<file path="config.mk">
export PLATFORM = ihp-sg13g2
export DESIGN_NAME = spkr_dac_sequencer
export DESIGN_NICKNAME = d
export VERILOG_FILES = /design/src/rtl/lnvd_spkr_pkg.sv /design/src/rtl/spkr_spi_shifter.sv /design/src/rtl/spkr_dac_sequencer.sv
export SDC_FILE = /design/constraint.sdc
export NUM_CORES = 1
export LEC_CHECK = 0
export CORE_ASPECT_RATIO = 0.6
export CORE_MARGIN = 24
export CORE_UTILIZATION = 45
export CTS_BUF_LIST = sg13g2_buf_8
export CTS_CLUSTER_DIAMETER = 40
export DETAILED_ROUTE_END_ITERATION = 6
export DONT_BUFFER_PORTS = 1
export PLACE_DENSITY = 0.62
export SYNTH_ARGS = -nofsm -noshare
export SYNTH_HDL_FRONTEND = slang
export SYNTH_HIERARCHICAL = 1
export SYNTH_SLANG_ARGS = --single-unit
export TNS_END_PERCENT = 5
</file>
<file path="constraint.sdc">
create_clock -name clk -period 1.22 [get_ports clk]
set_input_delay 0.061 -clock clk [delete_from_list [all_inputs] [get_ports clk]]
set_output_delay 0.061 -clock clk [all_outputs]
set_load 0.02 [all_outputs]
</file>
<file path="src/rtl/lnvd_spkr_pkg.sv">
// Shared definitions for the speaker DAC sequencer: sample and SPI word
// widths, the SPI word field positions, the frame FSM state encoding and a
// helper that packs one channel sample into its 16-bit DAC command word.
package lnvd_spkr_pkg;

   localparam int DATA_W   = 12;
   localparam int CH_COUNT = 4;
   localparam int WORD_W   = 16;

   // DAC command word layout: {ch_idx[1:0], reserved 0, active 1, data[11:0]}
   localparam int IDX_MSB    = 15;
   localparam int IDX_LSB    = 14;
   localparam int RSVD_BIT   = 13;
   localparam int ACTIVE_BIT = 12;
   localparam int DATA_MSB   = 11;

   localparam logic ACTIVE = 1'b1;

   typedef enum logic [2:0] {
      ST_IDLE,
      ST_LOAD,
      ST_SHIFT,
      ST_GAP,
      ST_LATCH
   } state_t;

   // Pack a channel index and a 12-bit sample into one DAC command word.
   function automatic logic [WORD_W-1:0] build_word(input logic [1:0]        idx,
                                                    input logic [DATA_W-1:0] data);
      logic [WORD_W-1:0] w;
      w                   = '0;
      w[IDX_MSB:IDX_LSB]  = idx;
      w[RSVD_BIT]         = 1'b0;
      w[ACTIVE_BIT]       = ACTIVE;
      w[DATA_MSB:0]       = data;
      return w;
   endfunction

endpackage

</file>
<file path="src/rtl/spkr_spi_shifter.sv">
// SPI word shifter for the shared DAC. A start pulse loads a 16-bit word,
// drops cs_n and presents bit 15 on mosi. sclk then toggles every CLK_DIV
// clocks (starting and ending low); mosi advances only on sclk falling
// edges, so the DAC samples stable data on each rising edge. After the 16th
// falling edge cs_n rises and done pulses for one cycle.
//
// Ports:
//   clk, rst  - system clock, synchronous active-high reset
//   start     - one-cycle load/begin request (ignored while active)
//   word      - 16-bit word to send, MSB first
//   sclk      - registered serial clock
//   mosi      - registered serial data
//   cs_n      - registered active-low chip select
//   done      - high in the cycle whose clock edge ends the word
module spkr_spi_shifter #(
   parameter int CLK_DIV = 1
) (
   input  logic        clk,
   input  logic        rst,
   input  logic        start,
   input  logic [15:0] word,
   output logic        sclk,
   output logic        mosi,
   output logic        cs_n,
   output logic        done
);
   import lnvd_spkr_pkg::*;

   localparam int DIV_W = (CLK_DIV > 1) ? $clog2(CLK_DIV) : 1;
   localparam logic [DIV_W-1:0] DIV_LAST = DIV_W'(CLK_DIV - 1);
   localparam logic [4:0] LAST_EDGE = 5'(2 * WORD_W - 1);

   logic              active_q, active_d;
   logic              cs_n_q, cs_n_d;
   logic              sclk_q, sclk_d;
   logic              mosi_q, mosi_d;
   logic [WORD_W-1:0] shreg_q, shreg_d;
   logic [DIV_W-1:0]  div_q, div_d;
   logic [4:0]        edge_q, edge_d;

   // Divider counts clocks per sclk half-period; edge_q counts sclk
   // transitions (32 per word). Odd edges are falling edges, where the next
   // bit is presented, and the final falling edge also releases cs_n.
   always_comb begin
      active_d = active_q;
      cs_n_d   = cs_n_q;
      sclk_d   = sclk_q;
      mosi_d   = mosi_q;
      shreg_d  = shreg_q;
      div_d    = div_q;
      edge_d   = edge_q;
      done     = 1'b0;
      if (start && !active_q) begin
         active_d = 1'b1;
         cs_n_d   = 1'b0;
         sclk_d   = 1'b0;
         mosi_d   = word[WORD_W-1];
         shreg_d  = {word[WORD_W-2:0], 1'b0};
         div_d    = '0;
         edge_d   = '0;
      end else if (active_q) begin
         if (div_q == DIV_LAST) begin
            div_d  = '0;
            sclk_d = ~sclk_q;
            edge_d = edge_q + 5'd1;
            if (sclk_q) begin
               if (edge_q == LAST_EDGE) begin
                  active_d = 1'b0;
                  cs_n_d   = 1'b1;
                  mosi_d   = 1'b0;
                  done     = 1'b1;
               end else begin
                  mosi_d  = shreg_q[WORD_W-1];
                  shreg_d = {shreg_q[WORD_W-2:0], 1'b0};
               end
            end
         end else begin
            div_d = div_q + DIV_W'(1);
         end
      end
   end

   // State registers with synchronous reset to the idle pin levels.
   always_ff @(posedge clk) begin
      if (rst) begin
         active_q <= 1'b0;
         cs_n_q   <= 1'b1;
         sclk_q   <= 1'b0;
         mosi_q   <= 1'b0;
         shreg_q  <= '0;
         div_q    <= '0;
         edge_q   <= '0;
      end else begin
         active_q <= active_d;
         cs_n_q   <= cs_n_d;
         sclk_q   <= sclk_d;
         mosi_q   <= mosi_d;
         shreg_q  <= shreg_d;
         div_q    <= div_d;
         edge_q   <= edge_d;
      end
   end

   assign sclk = sclk_q;
   assign mosi = mosi_q;
   assign cs_n = cs_n_q;

endmodule

</file>
<file path="src/rtl/spkr_dac_sequencer.sv">
// Speaker DAC frame sequencer. On a sample tick in IDLE all four channel
// samples are snapshotted (each optionally mirrored to 4095 - x), then four
// 16-bit command words are sent A..D over the shared SPI shifter, and LDAC
// is pulsed low for two cycles so all DAC outputs update together.
//
// Ports:
//   clk, rst             - system clock, synchronous active-high reset
//   sample_tick          - one-cycle frame request
//   ch_a..ch_d           - 12-bit channel samples
//   invert_en[3:0]       - per-channel mirror enable (bit0 = A)
//   busy                 - high while a frame is in progress
//   frame_done           - one-cycle pulse on return to IDLE
//   overrun              - sticky: tick arrived while busy (cleared by rst)
//   dac_cs_n, dac_sclk,
//   dac_mosi, dac_ldac_n - registered DAC pins
module spkr_dac_sequencer #(
   parameter int CLK_DIV = 1,
   parameter int DATA_W  = 12
) (
   input  logic              clk,
   input  logic              rst,
   input  logic              sample_tick,
   input  logic [DATA_W-1:0] ch_a,
   input  logic [DATA_W-1:0] ch_b,
   input  logic [DATA_W-1:0] ch_c,
   input  logic [DATA_W-1:0] ch_d,
   input  logic [3:0]        invert_en,
   output logic              busy,
   output logic              frame_done,
   output logic              overrun,
   output logic              dac_cs_n,
   output logic              dac_sclk,
   output logic              dac_mosi,
   output logic              dac_ldac_n
);
   import lnvd_spkr_pkg::*;

   state_t            state_q, state_d;
   logic [1:0]        ch_idx_q, ch_idx_d;
   logic              latch_cnt_q, latch_cnt_d;
   logic              busy_q, busy_d;
   logic              frame_done_q, frame_done_d;
   logic              overrun_q, overrun_d;
   logic              ldac_n_q, ldac_n_d;
   logic [DATA_W-1:0] snap_q [CH_COUNT];
   logic [DATA_W-1:0] snap_d [CH_COUNT];
   logic [DATA_W-1:0] ch_in  [CH_COUNT];

   logic              shift_start;
   logic              shift_done;
   logic [WORD_W-1:0] shift_word;

   always_comb begin
      ch_in[0] = ch_a;
      ch_in[1] = ch_b;
      ch_in[2] = ch_c;
      ch_in[3] = ch_d;
   end

   assign shift_word = build_word(ch_idx_q, snap_q[ch_idx_q]);

   // Frame FSM. The mirror is applied while snapshotting, so later input or
   // invert_en changes cannot disturb a frame in flight. Registered outputs
   // are derived from the next state so they line up with the state change.
   always_comb begin
      state_d      = state_q;
      ch_idx_d     = ch_idx_q;
      latch_cnt_d  = latch_cnt_q;
      snap_d       = snap_q;
      shift_start  = 1'b0;
      case (state_q)
         ST_IDLE: begin
            if (sample_tick) begin
               state_d  = ST_LOAD;
               ch_idx_d = 2'd0;
               for (int i = 0; i < CH_COUNT; i++) begin
                  snap_d[i] = invert_en[i] ? ~ch_in[i] : ch_in[i];
               end
            end
         end
         ST_LOAD: begin
            shift_start = 1'b1;
            state_d     = ST_SHIFT;
         end
         ST_SHIFT: begin
            if (shift_done) begin
               state_d = ST_GAP;
            end
         end
         ST_GAP: begin
            if (ch_idx_q == 2'd3) begin
               state_d     = ST_LATCH;
               latch_cnt_d = 1'b0;
            end else begin
               ch_idx_d = ch_idx_q + 2'd1;
               state_d  = ST_LOAD;
            end
         end
         ST_LATCH: begin
            if (latch_cnt_q) begin
               state_d = ST_IDLE;
            end else begin
               latch_cnt_d = 1'b1;
            end
         end
         default: state_d = ST_IDLE;
      endcase
      overrun_d    = overrun_q | (sample_tick && (state_q != ST_IDLE));
      busy_d       = (state_d != ST_IDLE);
      frame_done_d = (state_q == ST_LATCH) && (state_d == ST_IDLE);
      ldac_n_d     = (state_d != ST_LATCH);
   end

   // All sequencer state and registered outputs; reset abandons any frame.
   always_ff @(posedge clk) begin
      if (rst) begin
         state_q      <= ST_IDLE;
         ch_idx_q     <= 2'd0;
         latch_cnt_q  <= 1'b0;
         busy_q       <= 1'b0;
         frame_done_q <= 1'b0;
         overrun_q    <= 1'b0;
         ldac_n_q     <= 1'b1;
         snap_q       <= '{default: '0};
      end else begin
         state_q      <= state_d;
         ch_idx_q     <= ch_idx_d;
         latch_cnt_q  <= latch_cnt_d;
         busy_q       <= busy_d;
         frame_done_q <= frame_done_d;
         overrun_q    <= overrun_d;
         ldac_n_q     <= ldac_n_d;
         snap_q       <= snap_d;
      end
   end

   spkr_spi_shifter #(
      .CLK_DIV (CLK_DIV)
   ) u_shifter (
      .clk   (clk),
      .rst   (rst),
      .start (shift_start),
      .word  (shift_word),
      .sclk  (dac_sclk),
      .mosi  (dac_mosi),
      .cs_n  (dac_cs_n),
      .done  (shift_done)
   );

   assign busy       = busy_q;
   assign frame_done = frame_done_q;
   assign overrun    = overrun_q;
   assign dac_ldac_n = ldac_n_q;

endmodule

</file>
==> impl_metrics.py, run 1 <==
metrics = {
    "timing": {
        "skew_ns": 0.00362,
        "drv_fanout": 3,
        "slew_violations": 0,
        "finalSetupViolCount": 0,
        "final.setup.tns_ns": 0,
        "rsz0062_at_grt": "true",
        "hold_ws_ns": 0.00232,
        "setup_slack_ns": 0.0789,
        "max_slew_margin_pct": 84.7,
        "fin_crit_ns": 1.14,
        "max_freq_ghz": 0.876,
        "fin_crit_sh_pct": 93.5,
        "final_hold_viol_count": 0,
        "tightest_slew_ns": 0.383,
    },
    "finish": {
        "regArea_um2": 4020,
        "nFillCells": 1020,
        "syn_to_final_growth_pct": 12.7,
        "num-nets-final": 632,
        "stdcell_area_um2": 9440,
        "multi_input_area_um2": 3720,
        "antenna_cells": 0,
        "layout-drive-gt1-share_pct": 13.6,
        "post-route-util_pct": 52.5,
        "fin_cells": 589,
    },
    "place": {
        "dpl_cell_area_um2": 8750,
        "gp_congestion": 0.510,
        "place_inst": 547,
        "portBuffers": 0,
        "pre_cts_ws_ns": 0.0673,
        "dpl.hpwl_um": 11900,
    },
    "job": {
        "max_cap_violations": 0,
    },
    "pwr": {
        "peakVddDrop_v": 0.0121,
        "leakage_nw": 577,
        "p_int_mw": 5.28,
        "seqPwrFrac_pct": 62.1,
        "total_power_mw": 6.48,
        "p_clk_share_pct": 27.5,
        "p_comb_share_pct": 10.3,
        "p_switching_mw": 1.20,
        "swShare_pct": 18.5,
        "powerDensity_nw_per_um2": 686,
    },
    "global_routing": {
        "track_usage_pct": 6.01,
        "grt_pass1_wl_um": 23000,
        "first_global_vias": 3441,
        "antenna_found_initial": 0,
        "grt_max_degree": 63,
        "grt_remaining_overflow": 0,
    },
    "cts": {
        "clock_latency_ns": 0.23,
        "cts_buffers": 17,
        "cts_tree": "built",
        "clk_path_buf_depth": 2,
        "cts.sink_count": 82,
        "cts-root-buf": "buf_8",
        "clk_pin_slew_ns": 0.03,
        "htreeDepth": 4,
    },
    "drt": {
        "first_pass_iters": 4,
        "drcViolationCount": 0,
        "wl_metal3_um": 7940,
        "vias_per_cell": 5.50,
        "wl_metal2_um": 7530,
        "drt-total-wl_um": 15500,
        "drt_iter0_markers": 171,
        "via_count": 3239,
        "wl_metal4_um": 62,
        "routedWlPerCell_um": 26.4,
        "ant_nets": 0,
    },
    "logic_synthesis": {
        "yosysWarnings": 4,
        "syn_inst": 463,
        "ys_types": 33,
        "yosys.area.top_type": "dfrbpq_1",
        "synth_top_cell_area_share_pct": 47.9,
        "seq_area_frac_synth_pct": 47.9,
        "syn_area_um2": 8380,
        "avgSynthCellArea_um2": 18.1,
        "ys_seq_elements": 82,
        "yosys-top-cells-area": "dfrbpq_1 (48%), xor2_1 (9.0%), nor2_1 (7.6%)",
    },
    "setup_path": {
        "cp.arrival_ns": 1.26,
        "crit_fanout": 5,
        "startpoint_type": "flip-flop",
        "crit_type": "flip-flop to flip-flop",
        "required_ns": 1.33,
        "r2r_cells": 5,
        "endpoint_kind": "flip-flop",
    },
    "die": {
        "die_h_um": 154,
        "num_rows": 27,
        "ios": 62,
        "coreArea_um2": 18000,
        "start_util_pct": 46.6,
        "fp.dieW_um": 224,
        "tapCellCount": 0,
        "die_area_um2": 34500,
    },
    "status": {
        "violations": "max-fanout violations",
        "status": "finished with violations",
    },
    "worst_hold_path": {
        "hold_depth": 3,
        "hold_path.class": "input pin to flip-flop",
    },
}
cell usage after synthesis:
cell type  number
a21o_1          1
a21o_2          1
a21oi_1         8
a221oi_1        1
a22oi_1         2
and2_1          5
and4_1          1
buf_1          16
buf_16          4
buf_2           5
buf_4           3
buf_8           8
dfrbpq_1       82
inv_1           9
mux2_1          1
mux4_1         12
nand2_1        22
nand2_2         2
nand2b_1        1
nand3_1        42
nand4_1         8
nor2_1         88
nor2_2         20
nor2b_1         4
nor2b_2         2
nor3_1         34
nor3_2         21
o21ai_1         1
or2_1           1
tiehi           2
tielo           1
xnor2_1         3
xor2_1         52
repair_timing:
item / 4_1_cts / 5_1_grt
setup endpoints to repair: 0 / 13
resized for setup: 0 / 4
hold buffers: 4 / 7
setup buffers: 0 / 0
endpoints found under the hold margin: 58 / 44
state kept, by name, indices dropped and copies added (netlist names):
signal,flops
snap_q,48
u_shifter/shreg_q,15
u_shifter/edge_q,5
state_q,3
ch_idx_q,2
busy,1
dac_ldac_n,1
frame_done,1
latch_cnt_q,1
overrun,1
u_shifter/active_q,1
u_shifter/cs_n,1
u_shifter/mosi,1
u_shifter/sclk,1
layout by cell type (no fill, tap or decap):
master,Yosys,final
and4_1,1,1
xor2_1,52,52
nor3_1,34,34
and2_1,5,4
nand4_1,8,8
xnor2_1,3,3
mux4_1,12,12
and2_2,0,1
nor2_1,88,87
tielo,1,1
or2_1,1,1
a21o_2,1,1
nor2b_1,4,4
nand2_1,22,22
nor2_2,20,21
buf_2,5,7
nor3_2,21,21
a21o_1,1,1
dfrbpq_1,82,81
nor2b_2,2,2
buf_8,8,19
nand2b_1,1,1
buf_1,16,26
nand2_2,2,2
buf_16,4,1
tiehi,2,83
a221oi_1,1,1
a22oi_1,2,2
inv_1,9,23
a21oi_1,8,8
o21ai_1,1,1
nand3_1,42,42
mux2_1,1,1
dfrbpq_2,0,1
dlygate4sd3_1,0,10
buf_4,3,4
final cells by class:
cell class	instances	share of cell area [%]
clock buffer	17	4.25
clock inverter	14	0.807
inverter	9	0.519
multi-input combinational	333	39.4
sequential	82	42.6
tie	84	6.46
timing repair buffer	50	6.00
final timing paths:
check                                start                       end  slack (ns)
setup / recovery     state_q[1]$_SDFF_PP0_     frame_done$_SDFF_PP0_        0.08
hold / removal                invert_en[3]   snap_q[10]$_SDFFE_PP0P_       0.002
setup reg to reg     state_q[1]$_SDFF_PP0_     frame_done$_SDFF_PP0_        0.08
hold reg to reg   latch_cnt_q$_SDFFE_PP0P_  latch_cnt_q$_SDFFE_PP0P_        0.30
worst max-delay path: stages (launching register included):
cell and delay, ns:
dfrbpq_1 0.21, buf_1 0.13, nor2_2 0.12, nand2_1 0.08
nor3_1 0.09, dlygate4sd3_1 0.39
power by group through the flow:
stage	Clock [mW]	Sequential (mW)	Combinational [mW]
after floorplan	0	4.01	0.601
after global placement	0	4.06	0.604
after detailed placement	0	4.06	0.612
after CTS	1.81	4.03	0.624
after global routing	1.92	4.04	0.749
final	1.78	4.02	0.669
logic make-up (layout without fill, tap and decap cells):
kind of cell / after synthesis / count (layout) / synth area share [%]
compound gates: 14 / 14 / 1.73
flops: 82 / 82 / 47.9
xor+xnor: 55 / 55 / 9.53
other cells: 3 / 84 / 0.260
buf+inv: 45 / 90 / 7.45
simple gates: 251 / 251 / 27.4
mux: 13 / 13 / 5.67
metal layers:
layer,share of wire (%),track usage (%),vias up
Metal4,0.40,0,0
Metal1,-,-,1772
Metal5,0,0,-
Metal3,51,11.0,27
Metal2,48,13.2,1440
Power figures use the tool's default switching activity.
==> run 2, diff against run 1 <==
ABC_AREA = 1   (was unset)
==> impl_metrics.py, run 2 <==
metrics = {
    "status": {
        "status": "finished with violations",
        "violations": "negative hold slack, max-fanout violations",
    },
    "timing": {
        "slew_violations": 0,
        "skew_ns": 0.00638,
        "max_slew_margin_pct": 91.7,
        "finalSetupViolCount": 0,
        "final_hold_viol_count": 1,
        "drv_fanout": 1,
        "tightest_slew_ns": 0.209,
        "rsz0062_at_grt": "true",
        "fin_crit_sh_pct": 92.6,
        "final.setup.tns_ns": 0,
        "hold_ws_ns": -0.00778,
        "fin_crit_ns": 1.13,
        "setup_slack_ns": 0.0906,
        "max_freq_ghz": 0.885,
    },
    "drt": {
        "drt-total-wl_um": 16300,
        "drt_iter0_markers": 178,
        "ant_nets": 0,
        "via_count": 3726,
        "routedWlPerCell_um": 23.5,
        "drcViolationCount": 0,
        "first_pass_iters": 4,
        "vias_per_cell": 5.38,
    },
    "setup_path": {
        "crit_type": "flip-flop to flip-flop",
        "cp.arrival_ns": 1.23,
        "crit_top_cell": "buf_1",
        "path_delay_family": "buffers and inverters",
        "crit_fanout": 8,
        "startpoint_type": "flip-flop",
        "cp_num_cells": 6,
        "required_ns": 1.33,
        "max_stage_delay_ns": 0.21,
        "endpoint_kind": "flip-flop",
        "crit_chain": "nor2_2 > nand3_1 > buf_1 > buf_1 > o21ai_1 > a21oi_1",
        "crit_slowest_cell": "dfrbpq_1",
        "path_buf_inv": 2,
        "r2r_cells": 6,
    },
    "job": {
        "max_cap_violations": 0,
    },
    "logic_synthesis": {
        "yosys.area.top_type": "dfrbpq_1",
        "avgSynthCellArea_um2": 15.3,
        "ys_top_cells_by_count": "dfrbpq_1 (82), o21ai_1 (75), a21oi_1 (71)",
        "syn_inst": 525,
        "syn_area_um2": 8050,
        "ys_types": 25,
        "synth_top_cell_area_share_pct": 49.9,
        "synthMostInstantiatedCell": "dfrbpq_1",
        "synth_flop_cell": "dfrbpq_1",
        "ys_seq_elements": 82,
        "yosysWarnings": 4,
        "yosys-top-cells-area": "dfrbpq_1 (50%), o21ai_1 (8.5%), a21oi_1 (8.0%)",
        "seq_area_frac_synth_pct": 49.9,
    },
    "finish": {
        "layout_common_cells": "tiehi (83), dfrbpq_1 (81), o21ai_1 (75)",
        "regMostFlops": "snap_q",
        "multi_input_area_um2": 3380,
        "nFillCells": 959,
        "antenna_cells": 0,
        "stdcell_area_um2": 9820,
        "regArea_um2": 4020,
        "largest_register_ffs": 48,
        "largest_registers": "snap_q (48), u_shifter/shreg_q (15), u_shifter/edge_q (5)",
        "fin_cells": 693,
        "syn_to_final_growth_pct": 22.1,
        "num-nets-final": 736,
        "mostFrequentLayoutCell": "tiehi",
        "layout-drive-gt1-share_pct": 9.81,
    },
    "cts": {
        "clk_pin_slew_ns": 0.03,
        "clock_latency_ns": 0.23,
        "cts_buffers": 17,
        "clk_path_buf_depth": 2,
        "cts_tree": "built",
        "cts-root-buf": "buf_8",
        "htreeDepth": 4,
        "cts.sink_count": 82,
    },
    "die": {
        "die_area_um2": 33500,
        "num_rows": 26,
        "tapCellCount": 0,
        "die_h_um": 152,
        "fp.dieW_um": 221,
        "coreArea_um2": 16900,
        "ios": 62,
        "start_util_pct": 47.5,
    },
    "global_routing": {
        "grt_pass1_wl_um": 25600,
        "antenna_found_initial": 0,
        "grt_max_degree": 17,
        "grt_remaining_overflow": 0,
        "first_global_vias": 3904,
        "track_usage_pct": 6.71,
    },
    "pwr": {
        "peakVddDrop_v": 0.0139,
        "leakage_nw": 492,
        "powerDensity_nw_per_um2": 665,
    },
    "worst_hold_path": {
        "hold_path.class": "input pin to flip-flop",
        "hold_depth": 2,
    },
    "place": {
        "gp_congestion": 0.527,
        "dpl.hpwl_um": 12800,
        "place_inst": 628,
        "portBuffers": 0,
        "dpl_cell_area_um2": 8810,
        "pre_cts_ws_ns": 0.0341,
    },
}
## run 2: cell types whose count changed after synthesis, sizes merged, moves of 12 or more
cell	change
nor2	-82
o21ai	+74
a21oi	+63
inv	+53
nor3	-49
nand2	+41
nand3	-21
xor2	-21
xnor2	+15
nor2b	+13
mux4	-12
## run 2: area by class of cell
| class | count | share of cell area [%] |
|---|---|---|
| Inverter | 62 | 3.60 |
| Timing Repair Buffer | 87 | 10.0 |
| Tie cell | 84 | 6.20 |
| Clock buffer | 17 | 4.08 |
| Multi-Input combinational cell | 347 | 34.4 |
| Sequential cell | 82 | 40.9 |
| Clock inverter | 14 | 0.776 |
## run 2: power breakdown
| part | total (mW) | internal (mW) | switching, mW |
|---|---|---|---|
| Clock | 1.80 | 1.05 | 0.751 |
| Sequential | 4.00 | 3.92 | 0.0856 |
| Combinational | 0.735 | 0.330 | 0.405 |
| Total | 6.54 | 5.30 | 1.24 |
## run 2: logic make-up (layout without fill, tap and decap cells)
| family | Yosys count | after routing | share of synthesized area [%] |
|---|---|---|---|
| AO/OA/AOI/OAI | 159 | 159 | 18.2 |
| AND/OR/NAND/NOR | 139 | 139 | 14.9 |
| buffers and inverters | 93 | 180 | 7.85 |
| flip-flops | 82 | 82 | 49.9 |
| XOR/XNOR | 49 | 49 | 8.84 |
| other | 3 | 84 | 0.271 |
## run 2: path summary, 6_finish.rpt
path                            slack, ns                    from                      end
worst max-delay path                 0.09   state_q[0]$_SDFF_PP0_  snap_q[36]$_SDFFE_PP0P_
worst min-delay path               -0.008            invert_en[1]  snap_q[28]$_SDFFE_PP0P_
worst max register to register       0.09   state_q[0]$_SDFF_PP0_  snap_q[36]$_SDFFE_PP0P_
worst min register to register       0.29  snap_q[4]$_SDFFE_PP0P_   snap_q[4]$_SDFFE_PP0P_
## run 2: repair_timing
item / 4_1_cts / 5_1_grt
resized for setup: 0 / 15
hold buffers: 28 / 0
endpoints found under the setup margin: 0 / 36
setup buffers: 0 / 6
hold endpoints to repair: 25 / 0
## run 2: worst reg2reg max path: stages, from the launching register on
cell,delay (ns)
dfrbpq_1,0.21
nor2_2,0.10
nand3_1,0.16
buf_1,0.16
buf_1,0.16
o21ai_1,0.14
a21oi_1,0.06
## run 2: per-stage QoR
stage | power [mW] | hold slack [ns] | util [%]
floorplan | 4.51 | 0.114 | -
global placement | 4.66 | 0.126 | 52.0
detailed placement | 4.66 | 0.126 | 52.0
CTS | 6.54 | 0.000608 | 57.5
global route | 6.80 | 0.00871 | 58.0
finish | 6.54 | -0.00778 | 58.0
## run 2: per-layer routing
metal	vias to the layer above	GRT usage [%]	routed length [µm]
Metal5	-	0	0
Metal4	0	0	177
Metal3	41	12.2	8210
Metal2	1676	14.8	7920
Metal1	2009	-	-
==> run 3, diff against run 2 <==
--- a/config.mk
+++ b/config.mk
@@ -6,5 +6,4 @@
 export NUM_CORES = 1
 export LEC_CHECK = 0
-export ABC_AREA = 1
 export CORE_ASPECT_RATIO = 0.6
 export CORE_MARGIN = 24
==> constraint.sdc (replaced) <==
create_clock -name clk -period 1.22 [get_ports clk]
set_input_delay 0.244 -clock clk [delete_from_list [all_inputs] [get_ports clk]]
set_output_delay 0.244 -clock clk [all_outputs]
set_load 0.02 [all_outputs]
==> impl_metrics.py, run 3 (same netlist as run 1, synthesis figures left out) <==
metrics = {
    "drt": {
        "routedWlPerCell_um": 26.1,
        "drcViolationCount": 0,
        "drt-total-wl_um": 15100,
        "drt_iter0_markers": 201,
        "first_pass_iters": 4,
        "vias_per_cell": 5.49,
        "via_count": 3171,
        "ant_nets": 0,
    },
    "pwr": {
        "p_switching_mw": 1.17,
        "leakage_nw": 585,
        "swShare_pct": 18.2,
        "total_power_mw": 6.42,
        "p_int_mw": 5.26,
        "p_comb_share_pct": 9.7,
        "p_clk_share_pct": 27.7,
        "powerDensity_nw_per_um2": 696,
        "peakVddDrop_v": 0.0121,
        "seqPwrFrac_pct": 62.6,
    },
    "die": {
        "start_util_pct": 46.6,
        "ios": 62,
        "tapCellCount": 0,
        "fp.dieW_um": 224,
        "die_h_um": 154,
        "coreArea_um2": 18000,
        "die_area_um2": 34500,
        "num_rows": 27,
    },
    "place": {
        "gp_congestion": 0.510,
        "pre_cts_ws_ns": 0.0673,
        "portBuffers": 0,
        "place_inst": 547,
        "dpl.hpwl_um": 11900,
        "dpl_cell_area_um2": 8750,
    },
    "finish": {
        "antenna_cells": 0,
        "layout-drive-gt1-share_pct": 13.5,
        "num-nets-final": 621,
        "layout_common_cells": "nor2_1 (88), tiehi (83), dfrbpq_1 (81)",
        "multi_input_area_um2": 3720,
        "largest_registers": "snap_q (48), u_shifter/shreg_q (15), u_shifter/edge_q (5)",
        "mostFrequentLayoutCell": "nor2_1",
        "syn_to_final_growth_pct": 10.2,
        "regMostFlops": "snap_q",
        "regArea_um2": 4020,
        "post-route-util_pct": 51.4,
        "stdcell_area_um2": 9240,
        "largest_register_ffs": 48,
        "fin_cells": 578,
        "nFillCells": 1035,
    },
    "cts": {
        "cts_hold_repair.buffers": 0,
        "cts_setup_buffers": 0,
        "clock_latency_ns": 0.23,
        "htreeDepth": 4,
        "cts-resized-gates": 0,
        "cts-root-buf": "buf_8",
        "cts_tree": "built",
        "cts.sink_count": 82,
        "clk_path_buf_depth": 2,
        "clk_pin_slew_ns": 0.03,
        "cts_buffers": 17,
    },
    "timing": {
        "final.setup.tns_ns": 0,
        "drv_fanout": 1,
        "fin_crit_ns": 1.12,
        "tightest_slew_ns": 0.374,
        "rsz0062_at_grt": "false",
        "hold_ws_ns": 0.0826,
        "finalSetupViolCount": 0,
        "max_slew_margin_pct": 85.1,
        "fin_crit_sh_pct": 91.4,
        "slew_violations": 0,
        "final_hold_viol_count": 0,
        "max_freq_ghz": 0.897,
        "skew_ns": 0.00409,
        "setup_slack_ns": 0.105,
    },
    "setup_path": {
        "crit_fanout": 8,
        "startpoint_type": "flip-flop",
        "r2r_end": "snap_q[35]$_SDFFE_PP0P_",
        "crit_end": "snap_q[35]$_SDFFE_PP0P_",
        "endpoint_kind": "flip-flop",
        "cp-startpoint": "state_q[0]$_SDFF_PP0_",
        "required_ns": 1.32,
        "reg2reg_from": "state_q[0]$_SDFF_PP0_",
        "r2r_slack_ns": 0.10,
        "cp.arrival_ns": 1.22,
        "crit_type": "flip-flop to flip-flop",
        "r2r_cells": 6,
    },
    "global_routing": {
        "grt_remaining_overflow": 0,
        "grt_pass1_wl_um": 23000,
        "first_global_vias": 3426,
        "grt_max_degree": 63,
        "track_usage_pct": 6.01,
        "antenna_found_initial": 0,
    },
    "job": {
        "max_cap_violations": 0,
    },
    "status": {
        "violations": "max-fanout violations",
        "status": "finished with violations",
    },
    "worst_hold_path": {
        "hold_path.class": "input pin to flip-flop",
    },
}
## run 3: cell types whose count changed in the layout (fill, tap and decap cells not counted), sizes merged, moves of 13 or more
cell | before | now
nor2 | 26 | 108
o21ai | 75 | 1
a21oi | 71 | 8
inv | 76 | 23
nor3 | 6 | 55
nand2 | 65 | 24
dlygate4sd3 | 28 | 0
nand3 | 21 | 42
xor2 | 31 | 52
buf | 76 | 56
xnor2 | 18 | 3
nor2b | 19 | 6
## run 3: cell type report
cell class / count / area share [%]
clock buffer: 17 / 4.34
clock inverter: 14 / 0.825
inverter: 9 / 0.530
multi-input combinational: 333 / 40.3
sequential: 82 / 43.5
tie: 84 / 6.60
timing repair buffer: 39 / 3.93
## run 3: how the worst min path moves through the flow
stage,startpoint,endpoint,slack [ns],cells past startpoint
after floorplan,latch_cnt_q$_SDFFE_PP0P_,latch_cnt_q$_SDFFE_PP0P_,0.26,2
after global placement,latch_cnt_q$_SDFFE_PP0P_,latch_cnt_q$_SDFFE_PP0P_,0.28,2
after detailed placement,latch_cnt_q$_SDFFE_PP0P_,frame_done$_SDFF_PP0_,0.28,2
after CTS,rst,busy$_SDFF_PP0_,0.12,1
after global routing,rst,latch_cnt_q$_SDFFE_PP0P_,0.12,1
final,rst,busy$_SDFF_PP0_,0.08,1
## run 3: worst max-delay path, stage by stage, from the launching register on
cell      delay [ns]
dfrbpq_1        0.24
nor3_2          0.17
and2_2          0.17
buf_1           0.10
buf_2           0.15
nor2_1          0.06
nor3_1          0.09
## run 3: routing by layer
| layer | wire, µm | track usage (%) | part of all wire (%) | vias up |
|---|---|---|---|---|
| Metal1 | - | - | - | 1749 |
| Metal4 | 63 | 0 | 0.42 | 0 |
| Metal3 | 7740 | 11.0 | 51 | 23 |
| Metal5 | 0 | 0 | 0 | - |
| Metal2 | 7280 | 13.3 | 48 | 1399 |
## run 3: power groups by stage
stage                     sequential (mW)  combinational [mW]  clock, mW
after global placement               4.06               0.604          0
after global routing                 4.04               0.697       1.92
after CTS                            4.03               0.616       1.81
after floorplan                      4.01               0.601          0
after detailed placement             4.06               0.612          0
final                                4.02               0.621       1.78
